[config.mk]
export PLATFORM = asap7
export DESIGN_NAME = router_pkt_tx
export DESIGN_NICKNAME = d
export VERILOG_FILES = /design/src/rtl/router_pkg.sv /design/src/rtl/router_lfsr8.sv /design/src/rtl/router_pkt_tx.sv
export SDC_FILE = /design/constraint.sdc
export NUM_CORES = 1
export LEC_CHECK = 0
export ABC_AREA = 1
export BUFFER_PORTS_ARGS = -buffer_cell BUFx2_ASAP7_75t_R
export CAP_MARGIN = 20
export CORE_ASPECT_RATIO = 2
export CORE_MARGIN = 3
export CORE_UTILIZATION = 35
export CORNER = BC
export DETAILED_ROUTE_END_ITERATION = 10
export PLACE_DENSITY = 0.52
export SKIP_CTS_REPAIR_TIMING = 1
export SYNTH_ARGS = -nofsm -noshare
export SYNTH_HDL_FRONTEND = slang
export SYNTH_SLANG_ARGS = --single-unit
[constraint.sdc]
# times in ps, capacitances in fF
create_clock -name clk -period 330 [get_ports clk]
set_input_delay 49.5 -clock clk [delete_from_list [all_inputs] [get_ports clk]]
set_output_delay 49.5 -clock clk [all_outputs]
set_load 5 [all_outputs]
[src/rtl/router_pkg.sv]
// Shared types and constants for the router packet source: FSM states, header layout,
// payload LFSR polynomial and the illegal destination code.
package router_pkg;

    typedef enum logic [2:0] {
        StIdle,
        StHeader,
        StPayload,
        StParity,
        StGap
    } tx_state_e;

    localparam int unsigned HDR_ADDR_LSB = 0;
    localparam int unsigned HDR_ADDR_W   = 2;
    localparam int unsigned HDR_LEN_LSB  = 2;
    localparam int unsigned HDR_LEN_W    = 6;

    localparam logic [7:0] LFSR_TAPS     = 8'hB8;
    localparam logic [7:0] LFSR_ZERO_SUB = 8'h01;
    localparam logic [1:0] ADDR_ILLEGAL  = 2'b11;

    function automatic logic [7:0] make_header(input logic [5:0] len, input logic [1:0] addr);
        logic [7:0] h;
        h = '0;
        h[HDR_LEN_LSB +: HDR_LEN_W]   = len;
        h[HDR_ADDR_LSB +: HDR_ADDR_W] = addr;
        return h;
    endfunction

    // Galois right-shift step; a non-zero state never reaches zero.
    function automatic logic [7:0] lfsr_step(input logic [7:0] s);
        return {1'b0, s[7:1]} ^ (s[0] ? LFSR_TAPS : 8'h00);
    endfunction

endpackage

[src/rtl/router_lfsr8.sv]
// 8-bit Galois LFSR holding the payload byte currently on the wire.
// A zero seed is replaced so the register can never lock up.
module router_lfsr8
    import router_pkg::*;
(
    input  logic       clk,
    input  logic       rst,
    input  logic       load,
    input  logic       enable,
    input  logic [7:0] seed,
    output logic [7:0] q
);

    logic [7:0] q_q;

    always_ff @(posedge clk or posedge rst) begin
        if (rst) begin
            q_q <= LFSR_ZERO_SUB;
        end else if (load) begin
            q_q <= (seed == 8'h00) ? LFSR_ZERO_SUB : seed;
        end else if (enable) begin
            q_q <= lfsr_step(q_q);
        end
    end

    assign q = q_q;

endmodule

[src/rtl/router_pkt_tx.sv]
// Packet source for the 1x3 router input: header, LFSR payload, then XOR parity,
// with stall on busy and optional parity corruption. All outputs are registered.
module router_pkt_tx
    import router_pkg::*;
#(
    parameter int unsigned GAP_CYCLES = 2,
    parameter int unsigned MAX_LEN    = 63
) (
    input  logic       clk,
    input  logic       rst,
    input  logic       cmd_valid,
    output logic       cmd_ready,
    input  logic [1:0] cmd_addr,
    input  logic [5:0] cmd_len,
    input  logic [7:0] cmd_seed,
    input  logic       cmd_bad_parity,
    input  logic       busy,
    output logic       pkt_valid,
    output logic [7:0] data_out,
    output logic       tx_active,
    output logic       tx_done,
    output logic       cmd_err
);

    localparam int unsigned GapW = (GAP_CYCLES > 1) ? $clog2(GAP_CYCLES) : 1;
    localparam logic [GapW-1:0] GapLast = GapW'(GAP_CYCLES - 1);

    tx_state_e       state_q, state_d;
    logic [5:0]      len_q, len_d;
    logic            bad_q, bad_d;
    logic [5:0]      cnt_q, cnt_d;
    logic [7:0]      parity_q, parity_d;
    logic [GapW-1:0] gap_q, gap_d;
    logic [7:0]      data_q, data_d;
    logic            valid_q, valid_d;
    logic            active_q, active_d;
    logic            done_q, done_d;
    logic            err_q, err_d;
    logic            ready_q, ready_d;

    logic            lfsr_load;
    logic            lfsr_en;
    logic [7:0]      lfsr_q;
    logic            cmd_illegal;
    logic [7:0]      cmd_header;

    router_lfsr8 u_lfsr (
        .clk    (clk),
        .rst    (rst),
        .load   (lfsr_load),
        .enable (lfsr_en),
        .seed   (cmd_seed),
        .q      (lfsr_q)
    );

    assign cmd_illegal = (cmd_addr == ADDR_ILLEGAL) || (cmd_len == 6'd0) ||
                         (32'(cmd_len) > MAX_LEN);
    assign cmd_header  = make_header(cmd_len, cmd_addr);

    always_comb begin
        state_d   = state_q;
        len_d     = len_q;
        bad_d     = bad_q;
        cnt_d     = cnt_q;
        parity_d  = parity_q;
        gap_d     = gap_q;
        data_d    = data_q;
        valid_d   = valid_q;
        active_d  = active_q;
        done_d    = 1'b0;
        err_d     = 1'b0;
        ready_d   = 1'b0;
        lfsr_load = 1'b0;
        lfsr_en   = 1'b0;

        unique case (state_q)
            StIdle: begin
                ready_d  = 1'b1;
                data_d   = 8'h00;
                valid_d  = 1'b0;
                active_d = 1'b0;
                if (cmd_valid && ready_q) begin
                    if (cmd_illegal) begin
                        err_d = 1'b1;
                    end else begin
                        state_d   = StHeader;
                        ready_d   = 1'b0;
                        len_d     = cmd_len;
                        bad_d     = cmd_bad_parity;
                        parity_d  = 8'h00;
                        data_d    = cmd_header;
                        valid_d   = 1'b1;
                        active_d  = 1'b1;
                        lfsr_load = 1'b1;
                    end
                end
            end
            StHeader: begin
                if (!busy) begin
                    state_d  = StPayload;
                    cnt_d    = 6'd0;
                    parity_d = parity_q ^ data_q;
                    data_d   = lfsr_q;
                end
            end
            StPayload: begin
                if (!busy) begin
                    parity_d = parity_q ^ data_q;
                    if (cnt_q == len_q - 6'd1) begin
                        state_d = StParity;
                        data_d  = parity_d ^ {8{bad_q}};
                        valid_d = 1'b0;
                    end else begin
                        cnt_d   = cnt_q + 6'd1;
                        lfsr_en = 1'b1;
                        data_d  = lfsr_step(lfsr_q);
                    end
                end
            end
            StParity: begin
                if (!busy) begin
                    state_d  = StGap;
                    gap_d    = '0;
                    done_d   = 1'b1;
                    data_d   = 8'h00;
                    active_d = 1'b0;
                end
            end
            StGap: begin
                // busy is deliberately ignored while counting out the gap.
                if (gap_q == GapLast) begin
                    state_d = StIdle;
                    ready_d = 1'b1;
                end else begin
                    gap_d = gap_q + GapW'(1);
                end
            end
            default: begin
                state_d  = StIdle;
                data_d   = 8'h00;
                valid_d  = 1'b0;
                active_d = 1'b0;
            end
        endcase
    end

    always_ff @(posedge clk or posedge rst) begin
        if (rst) begin
            state_q  <= StIdle;
            len_q    <= 6'd0;
            bad_q    <= 1'b0;
            cnt_q    <= 6'd0;
            parity_q <= 8'h00;
            gap_q    <= '0;
            data_q   <= 8'h00;
            valid_q  <= 1'b0;
            active_q <= 1'b0;
            done_q   <= 1'b0;
            err_q    <= 1'b0;
            ready_q  <= 1'b0;
        end else begin
            state_q  <= state_d;
            len_q    <= len_d;
            bad_q    <= bad_d;
            cnt_q    <= cnt_d;
            parity_q <= parity_d;
            gap_q    <= gap_d;
            data_q   <= data_d;
            valid_q  <= valid_d;
            active_q <= active_d;
            done_q   <= done_d;
            err_q    <= err_d;
            ready_q  <= ready_d;
        end
    end

    assign cmd_ready = ready_q;
    assign pkt_valid = valid_q;
    assign data_out  = data_q;
    assign tx_active = active_q;
    assign tx_done   = done_q;
    assign cmd_err   = err_q;

endmodule
==> results of run 1 <==
cell usage in the layout, fill, tap and decap left out:
master       count
NOR2x2           3
NAND3x1          2
NAND2x1         50
NOR3x1           1
AOI21x1         23
AND4x1           1
DFFASRHQNx1     46
INVx1           53
BUFx2           35
OR4x1            9
BUFx3            5
TIEHIx1         46
XOR2x2          15
OAI21x1         35
NOR2x1          33
BUFx4            5
AO21x1          33
AO32x1           1
AOI211x1         1
NAND2x2          2
AO221x1          1
OR3x1            6
XNOR2x2         10
AND2x2          13
INVx2            1
OA21x2           8
AND3x1           9
power groups by stage:
stage	clock network (mW)	logic [mW]	registers (mW)
finish	0.111	0.974	0.408
global route	0.119	1.02	0.415
CTS	0.114	0.986	0.409
detailed placement	0	0.983	0.415
global placement	0	0.983	0.414
floorplan	0	0.910	0.374
how the worst max path moves through the flow:
stage,start,endpoint,slack [ps]
3_5_place_dp,state_q[1],u_lfsr.q[4],53
2_1_floorplan,cnt_q[5],u_lfsr.q[0],98
4_1_cts,state_q[1],u_lfsr.q[4],50
5_1_grt,state_q[1],u_lfsr.q[4],40
6_report,state_q[1],u_lfsr.q[6],49
3_3_place_gp,len_q[1],u_lfsr.q[5],55
stage by stage:
stage	worst slack [ps]	hold WS, ps	util	std cells
after floorplan	97.6	38.0	-	415
after global placement	55.3	39.2	0.414	560
after detailed placement	53.5	39.5	0.414	560
after CTS	50.2	15.4	0.419	567
after global routing	39.8	15.1	0.419	567
final	48.6	15.9	0.419	567
logic make-up (layout without fill, tap and decap cells):
family	Yosys count	count (layout)	share of synthesized area
buffers and inverters	67	99	0.0734
other	1	46	0.000914
AOI/OAI and AO/OA	102	102	0.228
and+or+nand+nor	129	129	0.250
DFF	46	46	0.364
xor gates and xnor gates	25	25	0.0838
layer usage:
layer	vias up	wire, um	GRT usage
M2	1880	339	0.0698
M4	33	81	0.0147
M7	-	0	0
M1	1293	-	-
M5	0	38	0.0128
M3	120	654	0.104
M6	0	0	0
final cells by class:
cell class              count  area [um^2]  share of cell area
multi-input cells         256         26.9               0.482
inverters                  54         2.38              0.0427
tie cells                  46         2.01              0.0361
well taps                 120         3.50              0.0628
flip-flops and latches     46         17.4               0.313
repair buffers             38         2.84              0.0511
clock buffers               7        0.656              0.0118
sequential cells by signal (all words and copies together), names as in the netlist, 3 cells and up:
register and cells:
data_out 8, cnt_q 6, len_q 6, state_q 3, u_lfsr.q 8, parity_q 8
worst reg2reg max path: cells and delay by family, from the launching register on:
kind	cells	stage delay, ps
AND/OR/NAND/NOR	4	98
flip-flops	1	64
buffers and inverters	2	79
AO/OA/AOI/OAI	1	28
==> flow_summary.yaml, run 1 <==
run_status:
  status: "finished, final reports clean"
yosys:
  syn_inst: 370
  async_reset_ff_frac: 1.00
  yosysWarnings: 1
  synth.most_common_cell: "INVx1"
  synth_top_flop_cell: "DFFASRHQNx1"
  yosysSeqAreaShare: 0.364
  netlist.area_leader.share: 0.364
  yosys-top-cells-count: "53 x INVx1, 50 x NAND2x1, 46 x DFFASRHQNx1, 35 x OAI21x1"
  yosysUniqueCellTypes: 27
  synth.cell_area_um2: 47.9
  synthTopCellsByArea: "DFFASRHQNx1 36%, NAND2x1 9.1%, OAI21x1 8.5%, AO21x1 6.0%, NOR2x1 6.0%"
  avgSynthCellArea_um2: 0.129
  synth_top_cell_by_area: "DFFASRHQNx1"
  ys_ff_latch: 46
grt:
  overflow: 0
  grt_usage: 0.0422
  grt_pass1_vias: 3174
  grt_pass1_wl_mm: 1.73
  grt_max_degree: 25
cts:
  cts_sinks: 46
  clk_path_buf_depth: 2
  numCtsBuffers: 5
  clkSlewWorstSetupHoldPaths_ps: 20
  cts_root_buf: "BUFx4"
  cts_max_level: 2
  tritoncts: "done"
  clkLatencyLatePin_ps: 44
power:
  p_total_mw: 1.49
  peakVddDrop_mv: 4.15
  comb_power_share: 0.653
  p_leak_nw: 26.8
  switchingPower_mw: 0.718
  p_sw_frac: 0.481
  p_clk_frac: 0.074
  pwr-share-seq: 0.273
  p_int_mw: 0.775
  powerDensity_mw_per_mm2: 26800
placement:
  io_buffers: 33
  dp_hpwl_um: 929
  dpl-instance-area_um2: 55.0
  gp_congestion: 0.537
cells_and_area:
  nFillCells: 745
  design_area_um2: 55.7
  area_growth_pct: 16.4
  layout-drive-gt1-share: 0.217
  n_antenna_cell: 0
  final_nets: 468
job:
  maxCapViolCount: 0
worst_setup_path:
  cp_num_buf_inv: 2
  slowest_stage: "DFFASRHQNx1"
  r2r_cells: 7
  crit_path_cell_trace: "INVx1 > OR4x1 > NOR2x1 > INVx1 > OAI21x1 > NAND2x1 > NAND2x1"
  crit_required_ps: 360
  crit_path_end_kind: "flop"
  critPathLaunchType: "flop"
  cp.arrival_ps: 311
  timing.rr.end: "u_lfsr.q[6]"
  crit_cells: 7
  critical_path.max_stage_delay_ps: 64
  crit_family: "simple AND/OR/NAND/NOR gates"
  crit_type: "flop to flop"
  regToRegStartpoint: "state_q[1]"
  r2r_slack_ps: 49
  crit_fanout: 16
sta:
  period_minus_slack_ps: 281
  rsz0062_at_grt: "false"
  setup_tns_ps: 0
  tightest_slew_ps: 102
  setup_viol_count_final: 0
  finalCritPeriodShare: 0.853
  timing.final.hold_violations: 0
  clock_skew_ps: 3.06
  slew_headroom: 0.680
  fmax_mhz: 3550
  final-max-slew-violation-count: 0
detailed_routing:
  routed_via_density: 5.87
  num_vias: 3326
  drc_errors: 0
  routed_wl_mm: 1.11
  wl_per_cell_um: 1.96
  ant_nets: 0
  initialDrtViolationCount: 72
  drtPass1Iterations: 4
worst_hold_path:
  hold_depth: 2
  min_to: "cmd_err"
  min-delay-start: "cmd_valid"
  hp-class: "primary input to flop"
floorplanning:
  core_area_um2: 133
  die_h_um: 22.5
  die-area_um2: 321
  initial_core_util: 0.360
  rows: 60
  die_w_um: 14.3
  io_pins: 34
Note: power is estimated with default switching activity, not from simulation.
==> run 2: changes to the inputs <==
- ABC_AREA: 1 -> not set
==> flow_summary.yaml, run 2 <==
run_status:
  status: "finished, final reports clean"
sta:
  tightest_slew_ps: 100
  final-max-slew-violation-count: 0
  worst_hold_slack_ps: 13.5
  rsz0062_at_grt: "false"
  setup_tns_ps: 0
  setup_viol_count_final: 0
  clock_skew_ps: 3.12
  timing.final.hold_violations: 0
  finalCritPeriodShare: 0.759
  slew_headroom: 0.687
  period_minus_slack_ps: 251
  fmax_mhz: 3990
yosys:
  yosysSeqAreaShare: 0.380
  syn_inst: 328
  netlist.area_leader.share: 0.380
  synthTopCellsByArea: "DFFASRHQNx1 38%, OA21x2 6.7%, AO21x1 4.8%, NAND2x1 4.8%, XNOR2x2 4.2%"
  avgSynthCellArea_um2: 0.140
  synth_top_cell_by_area: "DFFASRHQNx1"
  synth.cell_area_um2: 45.9
  async_reset_ff_frac: 1.00
  yosys-top-cells-count: "46 x DFFASRHQNx1, 38 x INVx1, 30 x OA21x2, 25 x AO21x1, 25 x NAND2x1"
  yosysWarnings: 1
  synth_top_flop_cell: "DFFASRHQNx1"
  ys_ff_latch: 46
  synth.most_common_cell: "DFFASRHQNx1"
  yosysUniqueCellTypes: 31
worst_setup_path:
  crit_fanout: 18
  crit_required_ps: 363
  crit_type: "flop to flop"
  regToRegStartpoint: "state_q[2]"
  timing.rr.end: "data_out[3]"
  r2r_slack_ps: 79
  r2r_cells: 5
  critPathLaunchType: "flop"
  crit_path_end_kind: "flop"
  cp.arrival_ps: 283
detailed_routing:
  wl_m2_um: 352
  drtPass1Iterations: 4
  ant_nets: 0
  wl_per_cell_um: 2.15
  wl_m4_um: 66
  routed_via_density: 6.12
  initialDrtViolationCount: 80
  drc_errors: 0
  num_vias: 3182
  routed_wl_mm: 1.12
  route.m3.wl_um: 641
power:
  p_int_mw: 0.971
  p_total_mw: 1.66
  p_leak_nw: 25.9
  comb_power_share: 0.622
  powerDensity_mw_per_mm2: 31000
  peakVddDrop_mv: 4.11
  pwr-share-seq: 0.305
  switchingPower_mw: 0.686
  p_sw_frac: 0.414
  p_clk_frac: 0.072
cells_and_area:
  n_antenna_cell: 0
  final_core_util: 0.417
  layout_common_cells: "46 x DFFASRHQNx1, 46 x TIEHIx1, 38 x INVx1"
  final_nets: 422
  layout-drive-gt1-share: 0.356
  area_growth_pct: 16.5
  nFillCells: 700
grt:
  grt_pass1_wl_mm: 1.68
  grt_pass1_vias: 3012
  grt_max_degree: 25
  grt_usage: 0.0432
  overflow: 0
floorplanning:
  die-area_um2: 313
  core_area_um2: 128
  rows: 59
  die_h_um: 22.2
  io_pins: 34
  initial_core_util: 0.358
  die_w_um: 14.1
job:
  maxCapViolCount: 0
cts:
  clkSlewWorstSetupHoldPaths_ps: 22
  cts_sinks: 46
  clkLatencyLatePin_ps: 44
  tritoncts: "done"
  numCtsBuffers: 5
  cts_root_buf: "BUFx4"
  cts_max_level: 2
  clk_path_buf_depth: 2
worst_hold_path:
  hp-class: "primary input to async pin"
placement:
  dp_hpwl_um: 869
  gp_congestion: 0.529
  io_buffers: 33
run 2: worst max-delay path, cell delays in order (launching register included):
cell and delay (ps):
DFFASRHQNx1 69, AND3x1 32, AND3x1 60, AO221x1 36, OA21x2 17, OA31x2 20
run 2: layout make-up:
class                           instances  area [um^2]  area share
Clock inverter                          2        0.160     0.00300
Sequential cell                        46         17.4       0.326
Clock buffer                            6        0.583      0.0109
Inverter                               38         1.66      0.0311
Timing Repair Buffer                   36         2.67      0.0499
Tap cell                              118         3.44      0.0644
Tie cell                               46         2.01      0.0376
Multi-Input combinational cell        228         25.5       0.477
run 2: cell families (layout without fill, tap and decap cells):
family | count (synthesis) | after routing | synth area share
buffers and inverters | 53 | 82 | 0.0635
AND/OR/NAND/NOR | 92 | 92 | 0.183
AO/OA/AOI/OAI | 111 | 111 | 0.285
flip-flops | 46 | 46 | 0.380
other | 1 | 46 | 0.000953
XOR/XNOR | 25 | 25 | 0.0877
run 2: routing by layer:
metal  up-vias  track usage  share of wire
M7           -            0              0
M6           0            0              0
M5           0       0.0166          0.049
M4          30       0.0144          0.059
M3         107        0.103           0.57
M2        1812       0.0721           0.32
M1        1233            -              -
run 2: worst max-delay path by stage:
stage / startpoint / endpoint / depth (start not counted)
final: state_q[2] / data_out[3] / 5
after global routing: state_q[2] / cnt_q[2] / 5
after CTS: state_q[2] / data_out[6] / 5
after detailed placement: cmd_len[3] / data_out[6] / 7
after global placement: cmd_len[1] / data_out[6] / 7
after floorplan: cnt_q[3] / cnt_q[1] / 7
run 2: through the flow:
| stage | instances | setup WS, ps | cell area, um^2 |
|---|---|---|---|
| final | 520 | 79.5 | 53.5 |
| after global routing | 520 | 71.8 | 53.5 |
| after CTS | 520 | 79.5 | 53.5 |
| after detailed placement | 512 | 81.2 | 52.7 |
| after global placement | 512 | 81.7 | 52.7 |
| after floorplan | 373 | 108 | 47.9 |
run 2: power by group through the flow:
stage,clock (mW),combinational (mW),sequential (mW)
global route,0.128,1.08,0.517
finish,0.120,1.03,0.506
global placement,0,1.03,0.513
CTS,0.124,1.04,0.507
detailed placement,0,1.03,0.514
floorplan,0,0.963,0.468
==> run 3: changes to the inputs <==
- clock period: 330 -> 250 ps (I/O delays scaled with it)
==> flow_summary.yaml, run 3 (synthesis gave the netlist of run 2 again) <==
run_status:
  status: "finished, final reports clean"
worst_setup_path:
  regToRegStartpoint: "len_q[3]"
  crit_required_ps: 281
  timing.rr.end: "cnt_q[1]"
  crit_type: "flop to flop"
  r2r_slack_ps: 16
  worstSetupStartpoint: "len_q[3]"
  r2r_cells: 7
  cp.arrival_ps: 265
  crit_fanout: 21
  crit_path_end: "cnt_q[1]"
  critPathLaunchType: "flop"
  crit_path_end_kind: "flop"
cells_and_area:
  layout-drive-gt1-share: 0.370
  layout_common_cells: "46 x DFFASRHQNx1, 46 x TIEHIx1, 38 x INVx1"
  finalNonFillerCells: 529
  area_growth_pct: 18.5
  n_antenna_cell: 0
  final_nets: 432
sta:
  final-max-slew-violation-count: 0
  period_minus_slack_ps: 234
  slew_headroom: 0.595
  setup_tns_ps: 0
  rsz0062_at_grt: "false"
  tightest_slew_ps: 130
  worst_hold_slack_ps: 5.42
  finalCritPeriodShare: 0.937
  timing.final.hold_violations: 0
  fmax_mhz: 4270
  clock_skew_ps: 3.32
  setup_viol_count_final: 0
floorplanning:
  die-area_um2: 313
  io_pins: 34
  die_h_um: 22.2
  initial_core_util: 0.358
  core_area_um2: 128
  die_w_um: 14.1
  rows: 59
power:
  p_int_mw: 1.31
  peakVddDrop_mv: 6.11
  comb_power_share: 0.634
  pwr-share-seq: 0.299
  p_sw_frac: 0.409
  p_clk_frac: 0.067
  p_leak_nw: 26.9
  switchingPower_mw: 0.906
  powerDensity_mw_per_mm2: 40700
placement:
  dp_cells: 522
  dp_hpwl_um: 910
  io_buffers: 33
  gp_congestion: 0.552
detailed_routing:
  routed_wl_mm: 1.13
  routed_via_density: 6.17
  num_vias: 3266
  wl_per_cell_um: 2.14
  drtPass1Iterations: 4
  initialDrtViolationCount: 98
  drc_errors: 0
  ant_nets: 0
grt:
  grt_usage: 0.0439
  overflow: 0
  grt_pass1_wl_mm: 1.71
  grt_max_degree: 22
  grt_pass1_vias: 3183
cts:
  clkLatencyLatePin_ps: 44
  numCtsBuffers: 5
  cts_sinks: 46
  cts_root_buf: "BUFx4"
  clk_path_buf_depth: 2
  cts_max_level: 2
  clkSlewWorstSetupHoldPaths_ps: 20
  tritoncts: "done"
worst_hold_path:
  hp-class: "primary input to flop"
job:
  maxCapViolCount: 0
[run 3: changes by cell type in the layout (fill, tap and decap cells not counted)]
cell / delta
BUFx3: +8
BUFx6f: +2
BUFx2: +1
INVx3: -1
INVx4: -1
[run 3: worst min-delay path by stage]
| stage | cells past startpoint | endpoint | slack (ps) | startpoint |
|---|---|---|---|---|
| floorplan | 2 | u_lfsr.q[1] | 41 | cmd_seed[1] |
| global placement | 2 | pkt_valid | 48 | pkt_valid |
| detailed placement | 2 | tx_active | 48 | tx_active |
| CTS | 2 | bad_q | 5 | cmd_bad_parity |
| global route | 2 | bad_q | 4 | cmd_bad_parity |
| finish | 2 | bad_q | 5 | cmd_bad_parity |
[run 3: power by group through the flow]
stage	clock [mW]	sequential, mW	combinational, mW
detailed placement	0	0.672	1.40
global route	0.156	0.675	1.46
finish	0.148	0.661	1.40
floorplan	0	0.618	1.27
global placement	0	0.670	1.40
CTS	0.152	0.664	1.41
[run 3: per-stage QoR]
| step | worst slack, ps | util | instance area [um^2] | power (mW) |
|---|---|---|---|---|
| after floorplan | 27.6 | - | 47.9 | 1.89 |
| after global placement | 25.4 | 0.419 | 53.7 | 2.07 |
| after detailed placement | 23.8 | 0.419 | 53.7 | 2.08 |
| after CTS | 21.4 | 0.424 | 54.4 | 2.23 |
| after global routing | 10.5 | 0.424 | 54.4 | 2.29 |
| final | 15.7 | 0.424 | 54.4 | 2.21 |
[run 3: layout make-up]
cell class,count,area (um^2)
clock buffer,7,0.656
multi-input combinational,228,25.5
inverter,38,1.66
fill,713,73.8
tap,118,3.44
timing repair buffer,46,3.66
sequential,46,17.4
tie,46,2.01
[run 3: worst max-delay path, stage by stage, from the launching register on]
cell	delay (ps)
DFFASRHQNx1	54
XNOR2x1	26
OR4x1	28
OA211x2	28
AOI211x1	14
BUFx6f	19
AO21x1	23
AO221x1	22
[run 3: routing by layer]
layer  global-route usage  vias to the layer above  wire, um
M7                      0                        -         0
M6                      0                        0         0
M5                 0.0171                        0        46
M4                 0.0153                       33        80
M3                  0.108                      119       671
M2                 0.0693                     1862       332
M1                      -                     1252         -
